--- config.mk ---
export PLATFORM = ihp-sg13g2
export DESIGN_NAME = mcpu_io_ctrl
export DESIGN_NICKNAME = d
export VERILOG_FILES = /design/src/rtl/mcpu_io_pkg.sv /design/src/rtl/mcpu_sync_fifo.sv /design/src/rtl/mcpu_io_ctrl.sv
export SDC_FILE = /design/constraint.sdc
export NUM_CORES = 1
export LEC_CHECK = 0
export ABC_CLOCK_PERIOD_IN_PS = 2050
export BUFFER_PORTS_ARGS = -buffer_cell sg13g2_buf_2
export CAP_MARGIN = 20
export CORE_ASPECT_RATIO = 0.75
export CORE_UTILIZATION = 25
export CTS_CLUSTER_DIAMETER = 40
export DETAILED_ROUTE_END_ITERATION = 6
export PLACE_DENSITY_LB_ADDON = 0.08
export SETUP_SLACK_MARGIN = 0.1
export SLEW_MARGIN = 30
export SYNTH_ARGS = -nofsm -noshare
export SYNTH_HDL_FRONTEND = slang
export SYNTH_SLANG_ARGS = --single-unit
export TNS_END_PERCENT = 1
--- constraint.sdc ---
create_clock -name clk -period 2.05 [get_ports clk]
set_input_delay 0 -clock clk [delete_from_list [all_inputs] [get_ports clk]]
set_output_delay 0 -clock clk [all_outputs]
set_load 0.01 [all_outputs]
--- src/rtl/mcpu_io_pkg.sv ---
// Shared definitions for the MCPU I/O controller: register map, register bit
// positions and the bundle of asynchronous inputs that share one synchroniser.
package mcpu_io_pkg;

  // Register indices within the I/O window
  localparam logic [2:0] REG_STATUS    = 3'd0;
  localparam logic [2:0] REG_KEY       = 3'd1;
  localparam logic [2:0] REG_PADDLE    = 3'd2;
  localparam logic [2:0] REG_FRAME_CNT = 3'd3;
  localparam logic [2:0] REG_IRQ_EN    = 3'd4;
  localparam logic [2:0] REG_CTRL      = 3'd5;

  // STATUS bit positions
  localparam int unsigned ST_NOT_EMPTY = 0;
  localparam int unsigned ST_FULL      = 1;
  localparam int unsigned ST_OVF       = 2;
  localparam int unsigned ST_VSF       = 3;
  localparam int unsigned ST_COUNT_LSB = 8;

  // IRQ_EN bit positions
  localparam int unsigned IRQ_EN_KEY   = 0;
  localparam int unsigned IRQ_EN_VSYNC = 1;
  localparam int unsigned IRQ_EN_W     = 2;

  // CTRL bit positions
  localparam int unsigned CTRL_FLUSH   = 0;
  localparam int unsigned CTRL_CLR_OVF = 2;
  localparam int unsigned CTRL_CLR_VSF = 3;

  localparam int unsigned KEY_W    = 8;
  localparam int unsigned PADDLE_W = 8;

  // Asynchronous inputs, synchronised together as one bundle
  typedef struct packed {
    logic                vsync;
    logic [KEY_W-1:0]    keycode;
    logic [PADDLE_W-1:0] hpaddle;
    logic [PADDLE_W-1:0] vpaddle;
  } io_async_t;

endpackage

--- src/rtl/mcpu_sync_fifo.sv ---
// Synchronous FIFO with push/pop/flush.
//   clk, rst_n      : clock, async active-low reset
//   push, din       : write request and data (dropped when full without pop)
//   pop             : read request (ignored when empty)
//   flush           : empty the FIFO; a same-cycle push survives as sole entry
//   dout_c          : head entry (combinational read of storage)
//   full, empty     : registered flags
//   count           : registered occupancy 0..DEPTH
//   overflow_c      : push dropped this cycle
module mcpu_sync_fifo #(
  parameter int unsigned WIDTH = 8,
  parameter int unsigned DEPTH = 8
) (
  input  logic                     clk,
  input  logic                     rst_n,
  input  logic                     push,
  input  logic                     pop,
  input  logic                     flush,
  input  logic [WIDTH-1:0]         din,
  output logic [WIDTH-1:0]         dout_c,
  output logic                     full,
  output logic                     empty,
  output logic [$clog2(DEPTH):0]   count,
  output logic                     overflow_c
);

  localparam int unsigned PTR_W = $clog2(DEPTH);
  localparam int unsigned CNT_W = PTR_W + 1;

  logic [WIDTH-1:0] mem [DEPTH];
  logic [PTR_W-1:0] rd_ptr, wr_ptr, rd_nxt, wr_nxt, wr_idx_c;
  logic [CNT_W-1:0] cnt_nxt;
  logic             do_push_c, do_pop_c;

  // Pop needs data; a full FIFO still accepts a push if a pop or flush frees room
  assign do_pop_c   = pop & ~empty & ~flush;
  assign do_push_c  = push & (~full | do_pop_c | flush);
  assign overflow_c = push & full & ~do_pop_c & ~flush;
  assign wr_idx_c   = flush ? '0 : wr_ptr;
  assign dout_c     = mem[rd_ptr];

  // Next pointer/count state
  always_comb begin
    rd_nxt  = rd_ptr;
    wr_nxt  = wr_ptr;
    cnt_nxt = count;
    if (flush) begin
      rd_nxt  = '0;
      wr_nxt  = PTR_W'(do_push_c);
      cnt_nxt = CNT_W'(do_push_c);
    end else begin
      if (do_push_c) wr_nxt = wr_ptr + PTR_W'(1);
      if (do_pop_c)  rd_nxt = rd_ptr + PTR_W'(1);
      cnt_nxt = count + CNT_W'(do_push_c) - CNT_W'(do_pop_c);
    end
  end

  // Pointers, count and flags
  always_ff @(posedge clk or negedge rst_n) begin
    if (!rst_n) begin
      rd_ptr <= '0;
      wr_ptr <= '0;
      count  <= '0;
      full   <= 1'b0;
      empty  <= 1'b1;
    end else begin
      rd_ptr <= rd_nxt;
      wr_ptr <= wr_nxt;
      count  <= cnt_nxt;
      full   <= (cnt_nxt == CNT_W'(DEPTH));
      empty  <= (cnt_nxt == '0);
    end
  end

  // Storage, no reset needed
  always_ff @(posedge clk) begin
    if (do_push_c) mem[wr_idx_c] <= din;
  end

endmodule

--- src/rtl/mcpu_io_ctrl.sv ---
// MCPU I/O controller: keyboard FIFO, paddles, frame counter, IRQ.
//   clk, reset               : clock, async active-low reset
//   hpaddle, vpaddle         : async paddle inputs
//   keycode                  : async held key code (0 = none)
//   vsync                    : async vertical sync
//   io_sel, io_addr          : I/O window select and register index
//   io_re, io_we, data_in    : read/write strobes and write data
//   data_out, data_oe        : registered read data and its valid
//   sense                    : synchronised vsync level
//   irq                      : registered level interrupt
module mcpu_io_ctrl
  import mcpu_io_pkg::*;
#(
  parameter int unsigned DATA_WIDTH      = 16,
  parameter int unsigned FIFO_DEPTH      = 8,
  parameter int unsigned FRAME_CNT_WIDTH = 16
) (
  input  logic                  clk,
  input  logic                  reset,
  input  logic [7:0]            hpaddle,
  input  logic [7:0]            vpaddle,
  input  logic [7:0]            keycode,
  input  logic                  vsync,
  input  logic                  io_sel,
  input  logic [2:0]            io_addr,
  input  logic                  io_re,
  input  logic                  io_we,
  input  logic [DATA_WIDTH-1:0] data_in,
  output logic [DATA_WIDTH-1:0] data_out,
  output logic                  data_oe,
  output logic                  sense,
  output logic                  irq
);

  localparam int unsigned CNT_W = $clog2(FIFO_DEPTH) + 1;

  io_async_t                  async_c, sync1, sync2;
  logic [KEY_W-1:0]           key_prev;
  logic                       vs_prev;
  logic [FRAME_CNT_WIDTH-1:0] frame_cnt;
  logic                       ovf, vsf;
  logic [IRQ_EN_W-1:0]        irq_en;

  logic                       wr_c, rd_c, ctrl_wr_c, push_c, pop_c, flush_c, vs_rise_c;
  logic [KEY_W-1:0]           fifo_head_c;
  logic                       fifo_full, fifo_empty, fifo_ovf_c;
  logic [CNT_W-1:0]           fifo_count;
  logic [DATA_WIDTH-1:0]      status_c, rd_data_c;
  logic                       unused_data_in_c;

  assign async_c = '{vsync: vsync, keycode: keycode, hpaddle: hpaddle, vpaddle: vpaddle};
  assign sense   = sync2.vsync;

  // Bus decode: a simultaneous read+write is treated as a write
  assign wr_c      = io_sel & io_we;
  assign rd_c      = io_sel & io_re & ~io_we;
  assign ctrl_wr_c = wr_c & (io_addr == REG_CTRL);
  assign pop_c     = rd_c & (io_addr == REG_KEY);
  assign flush_c   = ctrl_wr_c & data_in[CTRL_FLUSH];

  // New key press: nonzero and changed since last cycle
  assign push_c    = (sync2.keycode != '0) & (sync2.keycode != key_prev);
  assign vs_rise_c = sync2.vsync & ~vs_prev;

  assign unused_data_in_c = ^data_in[DATA_WIDTH-1:4];

  mcpu_sync_fifo #(
    .WIDTH (KEY_W),
    .DEPTH (FIFO_DEPTH)
  ) u_key_fifo (
    .clk        (clk),
    .rst_n      (reset),
    .push       (push_c),
    .pop        (pop_c),
    .flush      (flush_c),
    .din        (sync2.keycode),
    .dout_c     (fifo_head_c),
    .full       (fifo_full),
    .empty      (fifo_empty),
    .count      (fifo_count),
    .overflow_c (fifo_ovf_c)
  );

  // Read data mux
  always_comb begin
    status_c                           = '0;
    status_c[ST_NOT_EMPTY]             = ~fifo_empty;
    status_c[ST_FULL]                  = fifo_full;
    status_c[ST_OVF]                   = ovf;
    status_c[ST_VSF]                   = vsf;
    status_c[ST_COUNT_LSB +: CNT_W]    = fifo_count;
    rd_data_c                          = '0;
    case (io_addr)
      REG_STATUS:    rd_data_c = status_c;
      REG_KEY:       if (!fifo_empty) rd_data_c = DATA_WIDTH'(fifo_head_c);
      REG_PADDLE:    rd_data_c = DATA_WIDTH'({sync2.vpaddle, sync2.hpaddle});
      REG_FRAME_CNT: rd_data_c = DATA_WIDTH'(frame_cnt);
      REG_IRQ_EN:    rd_data_c = DATA_WIDTH'(irq_en);
      default:       rd_data_c = '0;
    endcase
  end

  // Synchronisers, sticky flags, registers and bus outputs
  always_ff @(posedge clk or negedge reset) begin
    if (!reset) begin
      sync1     <= '0;
      sync2     <= '0;
      key_prev  <= '0;
      vs_prev   <= 1'b0;
      frame_cnt <= '0;
      ovf       <= 1'b0;
      vsf       <= 1'b0;
      irq_en    <= '0;
      data_out  <= '0;
      data_oe   <= 1'b0;
      irq       <= 1'b0;
    end else begin
      sync1    <= async_c;
      sync2    <= sync1;
      key_prev <= sync2.keycode;
      vs_prev  <= sync2.vsync;
      if (vs_rise_c) frame_cnt <= frame_cnt + FRAME_CNT_WIDTH'(1);
      // Set wins over a same-cycle clear
      ovf <= fifo_ovf_c | (ovf & ~(ctrl_wr_c & data_in[CTRL_CLR_OVF]));
      vsf <= vs_rise_c  | (vsf & ~(ctrl_wr_c & data_in[CTRL_CLR_VSF]));
      if (wr_c && (io_addr == REG_IRQ_EN)) irq_en <= data_in[IRQ_EN_W-1:0];
      data_oe  <= rd_c;
      data_out <= rd_c ? rd_data_c : '0;
      irq      <= (irq_en[IRQ_EN_KEY] & ~fifo_empty) | (irq_en[IRQ_EN_VSYNC] & vsf);
    end
  end

endmodule

# Yosys cells after proc, flatten, opt, wreduce, memory -nomap -nowiden
# Memory sizes are Yosys's and may differ from the RTL's.
# Index checks and enable logic that the tools add are counted.
word_totals:
  memories: 1
  ff_bits: 109
  ram_bits: 64
  mem_bits_ro: 0
  latchBits: 0
  input_bits: 49
classes:
  n_mux: 11
  bitwise: 33
  mul: 0
  n_eq_ne: 7
  addsub: 5
  shift: 0
  n_div: 0
  n_lt_le_gt_ge: 0
  reduce_logical: 6
memory_table:
  columns: ["memory", "depth", "width", "read_ports", "rd_ports_with_merged_regs", "wr", "line_no", "text"]
  rows:
  - ["u_key_fifo.mem", 8, 8, 1, 0, 1, "mcpu_sync_fifo.sv:30", "logic [WIDTH-1:0] mem [DEPTH];"]
ops:
  columns: ["operator", "count"]
  rows:
  - ["16-bit one-hot mux with 5 select lines", 1]
  - ["1-bit AND", 20]
  - ["16-bit by 1-bit adder with 16-bit output (second input constant)", 1]
  - ["16-bit two-way mux", 1]
  - ["3-bit two-way mux", 5]
  - ["8-bit two-way mux", 1]
  - ["8-bit inequality test", 1]
  - ["1-bit NOT", 8]
  - ["8-bit nonzero test", 1]
  - ["3-bit by 1-bit adder with 3-bit output (second input constant)", 2]
  - ["3-bit by 2-bit equality test with 1-bit output (second input constant)", 2]
  - ["3-bit equality test (second input constant)", 2]
  - ["1-bit OR", 5]
  - ["4-bit by 1-bit adder with 4-bit output", 1]
  - ["4-bit equality test (second input constant)", 1]
  - ["4-bit logical NOT", 1]
  - ["4-bit two-way mux", 1]
  - ["2-bit nonzero test", 2]
  - ["4-bit by 1-bit subtractor with 4-bit output", 1]
  - ["3-bit by 1-bit equality test with 1-bit output (second input constant)", 1]
  - ["3-bit logical NOT", 1]
  - ["1-bit two-way mux", 2]
  - ["1-bit logical AND", 1]

# Longest topological paths before layout
# Gate-level depths: netlist (run 1).
logic_depth:
  word_depth: 12
  depth_mapped: 10
  depth_no_buf: 7

# Hierarchy
# From an unflattened synthesis (run 1), not the netlist that was laid out.
unflattened:
  hier_cells: 502
  area_unflattened_um2: 12936.1
by_module_without_submodules:
  columns: ["mod", "area_per_inst_um2", "cells_each", "n_inst", "seq_area_each_um2"]
  rows:
  - ["mcpu_sync_fifo", 6655.2, 267, 1, 3723.1]
  - ["mcpu_io_ctrl", 6281.0, 235, 1, 4751.9]

# Least setup slack after synthesis (run 1)
# OpenSTA, ideal clock, no wires.
synth_path:
  kind: "flip-flop to flip-flop"
  from: "register sync2[17] (netlist name)"
  to: "memory u_key_fifo.mem[4][1]"
  t_required_ps: 1928
  slack_ps: 608
  setup_ps: 122
  t_arrival_ps: 1320
  stages_incl_launch_ff: 10
  period_less_slack_ps: 1442
  path_cell_list: "dfrbpq_1 buf_4 xor2_1 nor4_2 a21oi_1 and2_2 nand3_1 nor3_2 buf_8 mux2_1"
synth_via:
  elab_chain_len: 5
  word_cells_on_any_way: 6
  classes_between: "1 x eq/ne; 2 x mux; 2 x bitwise; 1 x reduce/logical"
synth_rtl:
  columns: ["item", "line_no", "text"]
  rows:
  - ["start: declaration", "mcpu_io_ctrl.sv:37", "io_async_t async_c, sync1, sync2;"]
  - ["start signal: assignment", "mcpu_io_ctrl.sv:119", "sync2 <= sync1;"]
  - ["8-bit inequality test / 8-bit nonzero test (equally long branches)", "mcpu_io_ctrl.sv:62", "assign push_c = (sync2.keycode != '0) & (sync2.keycode != key_prev);"]
  - ["1-bit AND", "mcpu_io_ctrl.sv:62", null]
  - ["1-bit AND", "mcpu_sync_fifo.sv:37", "assign do_push_c = push & (~full | do_pop_c | flush);"]
  - ["1-bit two-way mux", "mcpu_sync_fifo.sv:77", "if (do_push_c) mem[wr_idx_c] <= din;"]
  - ["1-bit two-way mux (not written as such)", "mcpu_sync_fifo.sv:77", null]
  - ["end: declaration", "mcpu_sync_fifo.sv:30", null]
# Several ways; a longest one is shown, not always the timed one.

# Worst setup path in the final report (run 1)
layout_path:
  from: "register sync2[17] (netlist name)"
  to: "memory u_key_fifo.mem[2][7]"
layout_via:
  elab_chain_len: 5
  word_cells_on_any_way: 6
  classes_between: "1 x eq/ne; 2 x mux; 2 x bitwise; 1 x reduce/logical"
layout_rtl:
  columns: ["item", "line_no"]
  rows:
  - ["8-bit inequality test / 8-bit nonzero test (equally long branches)", "mcpu_io_ctrl.sv:62"]
  - ["1-bit AND *", "mcpu_io_ctrl.sv:62"]
  - ["1-bit AND *", "mcpu_sync_fifo.sv:37"]
  - ["1-bit two-way mux *", "mcpu_sync_fifo.sv:77"]
  - ["1-bit two-way mux (not written as such) *", "mcpu_sync_fifo.sv:77"]
# Mark *: on every way between the ends. The rest lies on a longest branch, timed or not.

==> results of run 1 <==
==> state kept, by name, summed over array words and instances, names as in the netlist <==
| register | cells |
|---|---|
| vs_prev | 1 |
| irq_en | 2 |
| u_key_fifo.full | 1 |
| vsf | 1 |
| frame_cnt | 16 |
| u_key_fifo.mem | 64 |
| u_key_fifo.count | 4 |
| u_key_fifo.wr_ptr | 3 |
| sync1 | 25 |
| irq | 1 |
| sync2 | 24 |
| sense | 1 |
| data_out | 16 |
| ovf | 1 |
| key_prev | 8 |
| u_key_fifo.empty | 1 |
| u_key_fifo.rd_ptr | 3 |
| data_oe | 1 |
==> metal layers <==
metal | track usage, % | share of wire, % | vias up
Metal3 | 9.056 | 51 | 29
Metal4 | 0.04203 | 0.54 | 0
Metal2 | 10.12 | 49 | 2031
Metal1 | - | - | 2488
Metal5 | 0 | 0 | -
==> cell type report <==
type,count,share of cell area (%)
flip-flops and latches,173,51.66
multi-input cells,344,26.41
clock inverters,13,0.4314
inverters,10,0.3318
tie cells,64,2.832
clock buffers,49,9.169
repair buffers,147,9.158
==> logic make-up (layout without fill, tap and decap cells) <==
group	after synthesis	after routing	synth area share, %
compound gates	68	68	5.121
buf+inv	55	219	4.257
other cells	1	64	0.05422
xor+xnor	33	33	3.579
flops	173	173	63.32
mux	92	92	13.37
simple gates	151	151	10.30
==> power by group through the flow <==
| stage | clock network, mW | registers (mW) | logic, mW |
|---|---|---|---|
| 2_1_floorplan | 0 | 5.96 | 1.60 |
| 3_3_place_gp | 0 | 6.13 | 1.95 |
| 3_5_place_dp | 0 | 6.16 | 1.96 |
| 4_1_cts | 3.50 | 6.12 | 2.02 |
| 5_1_grt | 3.66 | 6.19 | 2.20 |
| 6_report | 3.44 | 6.10 | 1.98 |
==> worst register-to-register path, stage by stage (launching register included) <==
cell             delay (ns)
sg13g2_dfrbpq_1        0.22
sg13g2_xor2_1          0.15
sg13g2_nor4_2          0.08
sg13g2_a21oi_1         0.16
sg13g2_nand2_2         0.08
sg13g2_nor3_2          0.13
sg13g2_nand3_1         0.54
sg13g2_mux2_1          0.25
==> layout by cell type (no fill, tap or decap), types with 16 or more instances in the layout <==
cell	netlist	final
sg13g2_a21oi_1	31	31
sg13g2_buf_1	23	46
sg13g2_buf_16	0	16
sg13g2_buf_2	3	67
sg13g2_buf_8	5	34
sg13g2_dfrbpq_1	173	173
sg13g2_dlygate4sd3_1	0	32
sg13g2_inv_1	10	23
sg13g2_mux2_1	86	86
sg13g2_nand2_1	21	21
sg13g2_nor2_1	39	39
sg13g2_tiehi	1	64
sg13g2_xnor2_1	20	20
==> worst paths after layout <==
| kind | start | to | slack [ns] | cells after the start |
|---|---|---|---|---|
| setup reg to reg | sync2[17] | u_key_fifo.mem[2][7] | 0.31 | 7 |
| max in group asynchronous | reset | data_out[14] | 1.20 | 5 |
| min in group asynchronous | reset | sync2[8] | 0.23 | 2 |
| hold reg to reg | sync1[12] | sync2[12] | 0.19 | 0 |
| hold / removal | io_re | data_out[3] | 0.01 | 4 |
| setup / recovery | sync2[17] | u_key_fifo.mem[2][7] | 0.31 | 7 |
==> what timing repair did <==
action,in CTS,in global routing
endpoints found under the setup margin,0,16
hold buffers,32,0
setup buffers,0,1
endpoints found under the hold margin,30,0
==> flow_summary.rst, run 1 <==
.. list-table::
   :header-rows: 1

   * - Metric
     - Value
   * - Register share of total power
     - 53.0%
   * - Number of different library cells in the post-synthesis netlist
     - 36
   * - Pins over their fanout limit
     - 1
   * - Portion of synthesized cell area occupied by the leading cell type
     - 63.32%
   * - Number of buffers inserted by port buffering
     - 55
   * - Metal4 wirelength from detailed routing
     - 135 microns
   * - CTS Buffer Depth
     - 3
   * - Total Die Area
     - between 70,000 and 80,000 sq um
   * - Cell with the largest stage delay on the worst path
     - sg13g2_nand3_1
   * - Leak
     - 2360 nW
   * - Number of remaining DRC errors
     - 0
   * - Starting Density
     - 25.52%
   * - CP arrival
     - 1.99 ns
   * - Cell type group with the largest total delay on the critical path
     - simple AND/OR/NAND/NOR gates
   * - Metal3 wirelength from detailed routing
     - 12,680 microns
   * - Category of the worst setup path capture point
     - flip-flop
   * - Standard-cell rows
     - 52
   * - All-Layer GR Usage
     - 4.792%
   * - Cell accounting for the most synthesized area
     - sg13g2_dfrbpq_1
   * - DRC marker count from the first detailed-route iteration
     - roughly 110
   * - Wire length of the first global-routing pass
     - 38,020 microns
   * - Antenna-violating nets left
     - 0
   * - Primary flip-flop cell chosen by synthesis mapping
     - sg13g2_dfrbpq_1
   * - Critical path data required time
     - 2.30 ns
   * - Worst slew margin relative to its limit
     - 75.63%
   * - Logic pwr share
     - 17.1%
   * - Worst slack, placed
     - 0.2164 ns
   * - Hold Vio Cnt, Final
     - 0
   * - Achievable frequency
     - between 500 and 600 MHz
   * - Number of cells produced by synthesis
     - roughly 570
   * - Number of fill cells
     - between 3,000 and 4,000
   * - Antenna cell count
     - 0
   * - Total instance count after detailed placement
     - 705
   * - CP Buf/Inv Count
     - 0
   * - Overflow after GRT
     - 0
   * - Placed Area
     - 14,290 sq um
   * - I/O pin count
     - 68
   * - Final instance area
     - 16,400 sq um
   * - Register clock-pin slew on the reported worst setup and hold paths
     - 0.03 ns
   * - Setup slack after layout
     - 0.3084 ns
   * - Std-Cell Core Area
     - 52,460 sq um
   * - Net switching fraction of the power
     - 20.08%
   * - Number of nets in the final layout
     - 838
   * - Portion of total power attributed to the clock network
     - 29.9%
   * - Area overhead of the layout relative to synthesis
     - 22.56%
   * - CTS Buf Count
     - 49
   * - Depth of the CTS H-tree
     - 5
   * - Slew at the pin closest to its max-slew limit
     - 0.6111 ns
   * - Clock tree from TritonCTS
     - built
   * - Fraction of layout cells with a size suffix above 1
     - 16.13%
   * - Areal power density over the cells
     - 702.4 nW/um^2
   * - Class of the tightest hold or removal check
     - input port to flip-flop
   * - Setup repair after global routing missed its margin
     - true
   * - Worst setup path class
     - flip-flop to flip-flop
   * - Sequential-to-total area share from yosys stat
     - 63.32%
   * - Skew final
     - 0.005441 ns
   * - IR drop worst, VDD
     - 7.662 mV
   * - Cell types with the largest area share after synthesis
     - sg13g2_dfrbpq_1 (63%), sg13g2_mux2_1 (12%), sg13g2_xnor2_1 (2.2%)
   * - Clock latency on the worst-skew pair
     - 0.37 ns
   * - Root buf cell
     - sg13g2_buf_8
   * - Wire per inst
     - ~31 microns
   * - Total power draw
     - 11.52 mW
   * - Post-layout util
     - about 31%
   * - Worst-path maximum fanout
     - 8
   * - Length of the first detailed-routing pass in iterations
     - 4
   * - Pins over their slew limit
     - 0
   * - Final worst hold slack
     - 0.01290 ns
   * - Number of antenna violations at the first check in global routing
     - 0
   * - Die boundary width
     - 302.2 microns
   * - Max-cap violations
     - 0
   * - Sort of element at the start of the critical path
     - flip-flop
   * - Cell Int Power
     - roughly 9.2 mW
   * - Footprint of the flip-flops and latches
     - 8475 sq um
   * - Sum Neg Setup Slack
     - 0 ns
   * - Number of warning messages in the yosys log
     - 1
   * - Flip-flop and latch count after synthesis
     - roughly 170
   * - Metal2 layer wirelength in the final routing
     - ~12,000 microns
   * - Total routed wirelength
     - 25,010 microns
   * - Shortest clock period the worst path allows after layout
     - 1.742 ns
   * - Count of final setup violators
     - 0
   * - Status
     - finished, violations left
   * - DR vias
     - 4,548
   * - Commonest cells in the netlist
     - sg13g2_dfrbpq_1 (173), sg13g2_mux2_1 (86), sg13g2_nor2_1 (39), sg13g2_a21oi_1 (31), sg13g2_buf_1 (23)
   * - Area of the multi-input gates
     - roughly 4300 sq um
   * - Failing checks
     - fanout limit
   * - Tap Count
     - 0
   * - Most frequent cell after synthesis
     - sg13g2_dfrbpq_1
   * - Half-perimeter wire length of the detailed placement result
     - roughly 19,000 microns
   * - Weighted congestion at the end of routability-driven global placement
     - between 0.4 and 0.5
   * - Largest net degree at the start of global routing
     - 17
   * - Cell Chain, Critical Path
     - xor2_1 > nor4_2 > a21oi_1 > nand2_2 > nor3_2 > nand3_1 > mux2_1
   * - Die height
     - ~240 microns
   * - Largest incremental delay on the critical path
     - 0.54 ns
   * - PostCTS Resize Cnt
     - 0
   * - Non-filler instance count after layout
     - 800
   * - Reported net switching power
     - 2.314 mW
   * - Number of sinks driven by the clock tree
     - 173
   * - Synth Cell Area
     - ~13,000 sq um
   * - Final period util
     - about 85%
   * - Via density per instance
     - 5.685
   * - Synthesized area divided by synthesized cell count
     - 23.36 sq um
   * - Vias in the first global route
     - between 5,000 and 6,000
(Power assumes the default switching activity.)
==> run 2: changes to the inputs <==
--- a/config.mk
+++ b/config.mk
@@ -5,7 +5,7 @@
 export SDC_FILE = /design/constraint.sdc
 export NUM_CORES = 1
 export LEC_CHECK = 0
-export ABC_CLOCK_PERIOD_IN_PS = 2050
+export ABC_CLOCK_PERIOD_IN_PS = 1780
 export BUFFER_PORTS_ARGS = -buffer_cell sg13g2_buf_2
 export CAP_MARGIN = 20
 export CORE_ASPECT_RATIO = 0.75
==> constraint.sdc (replaced) <==
create_clock -name clk -period 1.78 [get_ports clk]
set_input_delay 0 -clock clk [delete_from_list [all_inputs] [get_ports clk]]
set_output_delay 0 -clock clk [all_outputs]
set_load 0.01 [all_outputs]
==> run 2 against run 1 <==
The flow still finishes with violations (fanout limit). Worst hold slack improved by 0.019 ns. Setup slack got worse by 0.090 ns. Combinational power rose by 16%. Global-route usage rose by 0.13 points. Clock power rose by 16%. Critical endpoint is now u_key_fifo.mem[2][3]. Largest cell class unchanged.
==> flow_summary.rst, run 2 (synthesis gave the netlist of run 1 again) <==
.. list-table::
   :header-rows: 1

   * - Metric
     - Value
   * - Status
     - finished, violations left
   * - Failing checks
     - fanout limit
   * - Number of antenna violations at the first check in global routing
     - 0 (unchanged)
   * - DRC marker count from the first detailed-route iteration
     - 127 (+20%)
   * - Area of the multi-input gates
     - 4333 sq um (unchanged)
   * - Worst-path maximum fanout
     - 8 (unchanged)
   * - Leak
     - 2364 nW (+0.18%)
   * - Cell type group with the largest total delay on the critical path
     - simple AND/OR/NAND/NOR gates
   * - Number of stages on the worst hold path
     - 5 (+1)
   * - Register with the highest flop count
     - u_key_fifo.mem
   * - Hold worst-path end
     - vsf
   * - Number of fill cells
     - 3,354 (-0.86%)
   * - IR drop worst, VDD
     - 9.615 mV (+25%)
   * - Depth of the CTS H-tree
     - 5 (unchanged)
   * - Register clock-pin slew on the reported worst setup and hold paths
     - 0.03 ns (about the same)
   * - Number of remaining DRC errors
     - 0 (unchanged)
   * - Number of nets in the final layout
     - 846 (+0.95%)
   * - Cell Chain, Critical Path
     - xor2_1 > nor4_2 > a21oi_1 > nand2_2 > nor3_2 > nand3_1 > buf_2 > mux2_1
   * - Count of final setup violators
     - 0 (unchanged)
   * - Total power draw
     - 13.30 mW (+15%)
   * - Max-cap violations
     - 0 (unchanged)
   * - Slew at the pin closest to its max-slew limit
     - 0.4045 ns (-0.2065 ns)
   * - Global-route track usage on Metal4
     - 0% (-0.042 points)
   * - Clock latency on the worst-skew pair
     - 0.38 ns (about the same)
   * - Skew final
     - 0.008994 ns (+0.003553 ns)
   * - Category of the worst setup path capture point
     - flip-flop
   * - Sum Neg Setup Slack
     - 0 ns (unchanged)
   * - Worst slew margin relative to its limit
     - 83.87% (+8.2 points)
   * - Metal3 usage
     - 9.478% (+0.42 points)
   * - Register share of total power
     - 52.7% (-0.3 points)
   * - Class of the tightest hold or removal check
     - input port to flip-flop
   * - Half-perimeter wire length of the detailed placement result
     - 19,100 microns (+2.3%)
   * - Worst setup path class
     - flip-flop to flip-flop
   * - Critical path data required time
     - 2.03 ns (-0.27 ns)
   * - Sort of element at the start of the critical path
     - flip-flop
   * - All-Layer GR Usage
     - 4.920% (+0.13 points)
   * - Vias in the first global route
     - 5,286 (+1.9%)
   * - Wire length of the first global-routing pass
     - 38,780 microns (+2.0%)
   * - Die boundary width
     - 302.2 microns (unchanged)
   * - Fraction of layout cells with a size suffix above 1
     - 16.09% (-0.036 points)
   * - Net switching fraction of the power
     - 20.22% (+0.14 points)
   * - Metal3 wirelength from detailed routing
     - 13,300 microns (+4.9%)
   * - I/O pin count
     - 68 (unchanged)
   * - Achievable frequency
     - 640.4 MHz (+12%)
   * - Clock tree from TritonCTS
     - built
   * - Portion of total power attributed to the clock network
     - 30.0% (about the same)
   * - Busiest layer in global routing
     - Metal2
   * - Logic pwr share
     - 17.3% (+0.2 points)
   * - Leading registers by flop count
     - u_key_fifo.mem (64), sync1 (25), sync2 (24)
   * - Area overhead of the layout relative to synthesis
     - 23.04%
   * - Root buf cell
     - sg13g2_buf_8
   * - Reported net switching power
     - 2.690 mW (+16%)
   * - Std-Cell Core Area
     - 52,460 sq um (unchanged)
   * - Placed Area
     - 14,340 sq um (+0.33%)
   * - Total Die Area
     - 71,130 sq um (unchanged)
   * - Cell Int Power
     - 10.61 mW (+15%)
   * - CP Buf/Inv Count
     - 1 (+1)
   * - Number of buffers inserted by port buffering
     - 55 (unchanged)
   * - Via density per instance
     - 5.748 (+1.1%)
   * - Post-layout util
     - 31.40% (+0.12 points)
   * - Starting Density
     - 25.52% (unchanged)
   * - Antenna cell count
     - 0 (unchanged)
   * - R2R Setup Slk
     - 0.22 ns (-0.09 ns)
   * - Pins over their slew limit
     - 0 (unchanged)
   * - Final worst hold slack
     - 0.03217 ns (+0.01926 ns)
   * - Number of cell instances on the worst register-to-register path
     - 8 (+1)
   * - Footprint of the flip-flops and latches
     - 8475 sq um (unchanged)
   * - Tap Count
     - 0 (unchanged)
   * - Length of the first detailed-routing pass in iterations
     - 4 (unchanged)
   * - Metal4 wirelength from detailed routing
     - 108 microns (-20%)
   * - CTS Buf Count
     - 49 (unchanged)
   * - CTS Buffer Depth
     - 3 (unchanged)
   * - Die height
     - 235.4 microns (unchanged)
   * - Number of sinks driven by the clock tree
     - 173 (unchanged)
   * - Areal power density over the cells
     - 807.6 nW/um^2 (+15%)
   * - Weighted congestion at the end of routability-driven global placement
     - 0.4761 (-0.69%)
   * - Standard-cell rows
     - 52 (unchanged)
   * - Setup repair after global routing missed its margin
     - true
   * - Number of flip-flops under the largest register name
     - 64 (unchanged)
   * - Antenna-violating nets left
     - 0 (unchanged)
   * - Largest incremental delay on the critical path
     - 0.23 ns (-0.31 ns)
   * - Startpoint of the lowest-slack register-to-register path
     - sync2[16]
   * - End of the worst register-to-register path
     - u_key_fifo.mem[2][3]
   * - Most frequent standard cell in the layout excluding fill and tap cells
     - sg13g2_dfrbpq_1
   * - Final period util
     - 87.73% (+2.8 points)
   * - Overflow after GRT
     - 0 (unchanged)
   * - Startpoint of the tightest hold check path
     - io_sel
   * - DR vias
     - 4,644 (+2.1%)
   * - Final instance area
     - 16,470 sq um (+0.40%)
   * - Metal2 layer wirelength in the final routing
     - 12,390 microns (+1.6%)
   * - CP arrival
     - 1.82 ns (-0.17 ns)
   * - Pins over their fanout limit
     - 1 (unchanged)
   * - Hold Vio Cnt, Final
     - 0 (unchanged)
   * - Total routed wirelength
     - 25,790 microns (+3.2%)
   * - Largest net degree at the start of global routing
     - 17 (unchanged)
   * - Commonest cells after routing, fill and taps aside
     - sg13g2_dfrbpq_1 (173), sg13g2_mux2_1 (86), sg13g2_buf_2 (67)
   * - Shortest clock period the worst path allows after layout
     - 1.562 ns (-0.1800 ns)
   * - Wire per inst
     - 31.92 microns (+2.1%)
   * - Metal2 Use GR
     - 10.21% (+0.090 points)
   * - Cell with the largest stage delay on the worst path
     - sg13g2_dfrbpq_1
==> run 2: cell types whose count changed in the layout (fill, tap and decap cells not counted), sizes merged <==
| cell | previous run | this run |
|---|---|---|
| dlygate4sd3 | 32 | 33 |
| buf | 164 | 171 |
==> run 2: power by group through the flow <==
stage                     registers [mW]  clock network, mW  logic (mW)
after floorplan                     6.86                  0        1.84
after global placement              7.04                  0        2.26
after detailed placement            7.06                  0        2.26
after CTS                           7.01               4.06        2.34
after global routing                7.09               4.24        2.56
final                               7.01               3.99        2.30
==> run 2: area by class of cell <==
cell class	instances	share of cell area, %
multi-input combinational	344	26.31
sequential	173	51.46
timing repair buffer	155	9.519
clock buffer	49	9.133
inverter	10	0.3305
clock inverter	13	0.4297
tie	64	2.820
==> run 2: stage by stage <==
| stage | cells | worst slack (ns) |
|---|---|---|
| finish | 808 | 0.2184 |
| global route | 808 | 0.05545 |
| CTS | 808 | 0.1837 |
| detailed placement | 712 | 0.09949 |
| global placement | 712 | 0.1093 |
| floorplan | 636 | 0.3378 |
==> run 2: tightest hold or removal path: stages <==
cell and delay, ns:
sg13g2_buf_2 0.06, sg13g2_nand3_1 0.07, sg13g2_nor2_1 0.07, sg13g2_nand2_1 0.05
sg13g2_a21o_1 0.09
==> run 2: routing by layer <==
layer	vias up	part of all wire (%)
Metal3	40	52
Metal4	0	0.42
Metal1	2506	-
Metal2	2098	48
Metal5	-	0
==> run 2: worst max path at each step <==
stage	start	end	slack, ns	depth (start not counted)
floorplan	sync2[17]	u_key_fifo.mem[4][1]	0.34	9
finish	sync2[16]	u_key_fifo.mem[2][3]	0.22	8
global placement	sync2[16]	u_key_fifo.mem[4][6]	0.11	8
detailed placement	sync2[16]	u_key_fifo.mem[4][7]	0.1	8
CTS	sync2[16]	u_key_fifo.mem[4][7]	0.18	9
global route	sync2[16]	u_key_fifo.mem[4][5]	0.06	9
==> run 2: repair_timing <==
item	4_1_cts	5_1_grt
hold buffers	33	0
endpoints found under the hold margin	33	0
gates resized for setup	0	1
endpoints found under the setup margin	8	42
setup buffers	1	0
==> run 3: changes to the inputs <==
--- a/config.mk
+++ b/config.mk
@@ -5,6 +5,7 @@
 export SDC_FILE = /design/constraint.sdc
 export NUM_CORES = 1
 export LEC_CHECK = 0
+export ABC_AREA = 1
 export ABC_CLOCK_PERIOD_IN_PS = 1780
 export BUFFER_PORTS_ARGS = -buffer_cell sg13g2_buf_2
 export CAP_MARGIN = 20
==> run 3 against run 2 <==
Synthesized cell count grew 16%. Maximum frequency grew 4.0%. Register-to-register slack improved by 0.06 ns. Worst hold slack improved by 0.0035 ns. Largest cell class unchanged. Largest power group unchanged. The run still ends with fanout limit unresolved. Critical endpoint is now u_key_fifo.mem[4][2]. Combinational power shrank 17%.
==> flow_summary.rst, run 3 <==
.. list-table::
   :header-rows: 1

   * - Metric
     - Value
   * - Most frequent standard cell in the layout excluding fill and tap cells
     - sg13g2_dfrbpq_1
   * - Setup slack after layout
     - 0.2780 ns (+0.05960 ns)
   * - Pins over their fanout limit
     - 1 (unchanged)
   * - Flip-flop and latch count after synthesis
     - 173 (unchanged)
   * - Cell types with the largest area share after synthesis
     - sg13g2_dfrbpq_1 (67%), sg13g2_nand2_1 (8.0%), sg13g2_o21ai_1 (5.9%)
   * - CTS Buffer Depth
     - 3 (unchanged)
   * - Vias in the first global route
     - 5,635 (+6.6%)
   * - Sum Neg Setup Slack
     - 0 ns (unchanged)
   * - Tap Count
     - 0 (unchanged)
   * - Slew at the pin closest to its max-slew limit
     - 0.4347 ns (+0.03018 ns)
   * - Area overhead of the layout relative to synthesis
     - 27.16%
   * - IR drop worst, VDD
     - 12.61 mV (+31%)
   * - Die height
     - 230.0 microns (-2.3%)
   * - Number of sinks driven by the clock tree
     - 173 (unchanged)
   * - R2R Setup Slk
     - 0.28 ns (+0.06 ns)
   * - Primary flip-flop cell chosen by synthesis mapping
     - sg13g2_dfrbpq_1
   * - Number of antenna violations at the first check in global routing
     - 0 (unchanged)
   * - Commonest cells after routing, fill and taps aside
     - sg13g2_dfrbpq_1 (173), sg13g2_nand2_1 (140), sg13g2_o21ai_1 (83)
   * - Leak
     - 2218 nW (-6.2%)
   * - Starting Density
     - 25.33% (-0.19 points)
   * - Clock latency on the worst-skew pair
     - 0.37 ns (about the same)
   * - Number of warning messages in the yosys log
     - 1 (unchanged)
   * - Leading registers by flop count
     - u_key_fifo.mem (64), sync1 (25), sync2 (24)
   * - Die boundary width
     - 295.0 microns (-2.4%)
   * - CP arrival
     - 1.73 ns (-0.09 ns)
   * - Number of fill cells
     - 3,249 (-3.1%)
   * - Clock tree from TritonCTS
     - built
   * - CTS Buf Count
     - 49 (unchanged)
   * - Total routed wirelength
     - 25,690 microns (-0.41%)
   * - Class of the tightest hold or removal check
     - input port to flip-flop
   * - Antenna cell count
     - 0 (unchanged)
   * - Portion of synthesized cell area occupied by the leading cell type
     - 66.85% (+3.5 points)
   * - Overflow after GRT
     - 0 (unchanged)
   * - Number of flip-flops under the largest register name
     - 64 (unchanged)
   * - Std-Cell Core Area
     - 50,060 sq um (-4.6%)
   * - Critical path data required time
     - 2.01 ns (-0.02 ns)
   * - Sequential-to-total area share from yosys stat
     - 66.85% (+3.5 points)
   * - Wire length of the first global-routing pass
     - 39,200 microns (+1.1%)
   * - I/O pin count
     - 68 (unchanged)
   * - Critical path's most frequent cell
     - sg13g2_nand2_1
   * - Wire per inst
     - 27.86 microns (-13%)
   * - Achievable frequency
     - 665.8 MHz (+4.0%)
   * - Via density per instance
     - 5.554 (-3.4%)
   * - All-Layer GR Usage
     - 5.124% (+0.20 points)
   * - Number of nets in the final layout
     - 960 (+13%)
   * - Standard-cell rows
     - 51 (-1.9%)
   * - Register clock-pin slew on the reported worst setup and hold paths
     - 0.03 ns (about the same)
   * - Failing checks
     - fanout limit
   * - Number of buffers inserted by port buffering
     - 55 (unchanged)
   * - Largest incremental delay on the critical path
     - 0.20 ns (-0.03 ns)
   * - Root buf cell
     - sg13g2_buf_8
   * - Fraction of layout cells with a size suffix above 1
     - 13.02% (-3.1 points)
   * - Worst slack, placed
     - 0.1096 ns (+0.01013 ns)
   * - Status
     - finished, violations left
   * - Cell with the largest stage delay on the worst path
     - sg13g2_dfrbpq_1
   * - Cell accounting for the most synthesized area
     - sg13g2_dfrbpq_1
   * - Register with the highest flop count
     - u_key_fifo.mem
   * - Areal power density over the cells
     - 794.1 nW/um^2 (-1.7%)
   * - Half-perimeter wire length of the detailed placement result
     - 19,630 microns (+2.8%)
   * - Weighted congestion at the end of routability-driven global placement
     - 0.4882 (+2.5%)
   * - Cell Chain, Critical Path
     - nand2_1 > nor2_2 > nand2_1 > inv_1 > nor3_1 > nor2_1 > buf_2 > nand4_1 > buf_1 > o21ai_1
   * - Antenna-violating nets left
     - 0 (unchanged)
   * - Number of different library cells in the post-synthesis netlist
     - 27 (-25%)
   * - Skew final
     - 0.005129 ns (-0.003865 ns)
   * - Category of the worst setup path capture point
     - flip-flop
   * - Synth Cell Area
     - 12,680 sq um (-5.3%)
   * - DR vias
     - 5,121 (+10%)
   * - Setup repair after global routing missed its margin
     - false
   * - Count of final setup violators
     - 0 (unchanged)
   * - Largest net degree at the start of global routing
     - 17 (unchanged)
   * - Sort of element at the start of the critical path
     - flip-flop
   * - DRC marker count from the first detailed-route iteration
     - 177 (+39%)
   * - Length of the first detailed-routing pass in iterations
     - 4 (unchanged)
   * - Synthesized area divided by synthesized cell count
     - 19.09 sq um (-18%)
   * - Worst-path maximum fanout
     - 8 (unchanged)
   * - Depth of the CTS H-tree
     - 5 (unchanged)
   * - Number of cells produced by synthesis
     - 664 (+16%)
   * - Total Die Area
     - 67,870 sq um (-4.6%)
   * - Shortest clock period the worst path allows after layout
     - 1.502 ns (-0.05960 ns)
   * - Max-cap violations
     - 0 (unchanged)
   * - Hold Vio Cnt, Final
     - 0 (unchanged)
   * - Final period util
     - 84.38% (-3.3 points)
   * - Number of remaining DRC errors
     - 0 (unchanged)
   * - Commonest cells in the netlist
     - sg13g2_dfrbpq_1 (173), sg13g2_nand2_1 (140), sg13g2_o21ai_1 (83), sg13g2_inv_1 (56), sg13g2_a21oi_1 (38)
   * - Most frequent cell after synthesis
     - sg13g2_dfrbpq_1
   * - Worst setup path class
     - flip-flop to flip-flop
   * - Pins over their slew limit
     - 0 (unchanged)
   * - Worst slew margin relative to its limit
     - 82.66% (-1.2 points)
run 3: cell types whose count changed in the layout (fill, tap and decap cells not counted), moves of 7 or more:
| cell | delta |
|---|---|
| sg13g2_or2_1 | -13 |
| sg13g2_a21oi_1 | +7 |
| sg13g2_and2_1 | -11 |
| sg13g2_inv_1 | +46 |
| sg13g2_mux2_1 | -86 |
| sg13g2_buf_1 | +8 |
| sg13g2_o21ai_1 | +68 |
| sg13g2_nand4_1 | +10 |
| sg13g2_nand2_1 | +119 |
| sg13g2_xor2_1 | -9 |
| sg13g2_nand3_1 | +16 |
| sg13g2_buf_2 | -7 |
| sg13g2_nor2_1 | -10 |
run 3: routing by layer:
layer	share of wire [%]	wire length [microns]	GRT usage, %
Metal3	53	13620	10.22
Metal5	0	0	0
Metal4	0.84	217	0
Metal2	46	11850	10.19
run 3: final timing paths:
check | startpoint | end | cells after the start
max | u_key_fifo.empty | u_key_fifo.mem[4][2] | 10
min | io_addr[0] | data_out[10] | 6
max reg2reg | u_key_fifo.empty | u_key_fifo.mem[4][2] | 10
min reg2reg | sync1[6] | sync2[6] | 0
max in group asynchronous | reset | data_out[9] | 5
min in group asynchronous | reset | sync2[14] | 3
run 3: where the power goes:
part | switching, mW | total [mW] | internal, mW
registers | 0.372 | 6.93 | 6.55
logic | 1.16 | 1.91 | 0.751
clock network | 1.28 | 3.97 | 2.69
total | 2.81 | 12.8 | 9.99
run 3: what timing repair did:
item,in CTS,in global routing
gates resized for setup,0,3
endpoints found under the hold margin,39,0
hold buffers,39,0
setup endpoints to repair,0,53
setup buffers,0,1
run 3: layout make-up:
| cell class | count | area (sq um) | share of cell area [%] |
|---|---|---|---|
| Clock inverter | 13 | 70.76 | 0.4389 |
| Timing Repair Buffer | 161 | 1655 | 10.26 |
| Clock buffer | 49 | 1504 | 9.329 |
| Multi-Input combinational cell | 406 | 3649 | 22.63 |
| Tie cell | 64 | 464.5 | 2.881 |
| Sequential cell | 173 | 8475 | 52.57 |
| Inverter | 56 | 304.8 | 1.891 |
run 3: through the flow:
step	util [%]	std cells	cell area [sq um]	total power, mW	hold slack, ns
final	32.21	922	16120	12.80	0.03566
after global placement	27.76	820	13900	8.794	0.09117
after CTS	32.18	921	16110	12.91	0.03144
after floorplan	-	727	13140	8.178	0.03223
after global routing	32.21	922	16120	13.45	0.04454
after detailed placement	27.76	820	13900	8.833	0.09099
run 3: critical path, delay by kind of cell (launching register included):
family                 cells  cell delay, ns
AO/OA/AOI/OAI              1            0.13
flip-flops                 1            0.20
AND/OR/NAND/NOR            6            0.61
buffers and inverters      3            0.43
run 3: cell families after synthesis:
| logic type | synth area share [%] |
|---|---|
| simple gates | 15.34 |
| flops | 66.85 |
| compound gates | 10.80 |
| buf+inv | 4.322 |
| xor+xnor | 2.633 |
| other cells | 0.05724 |
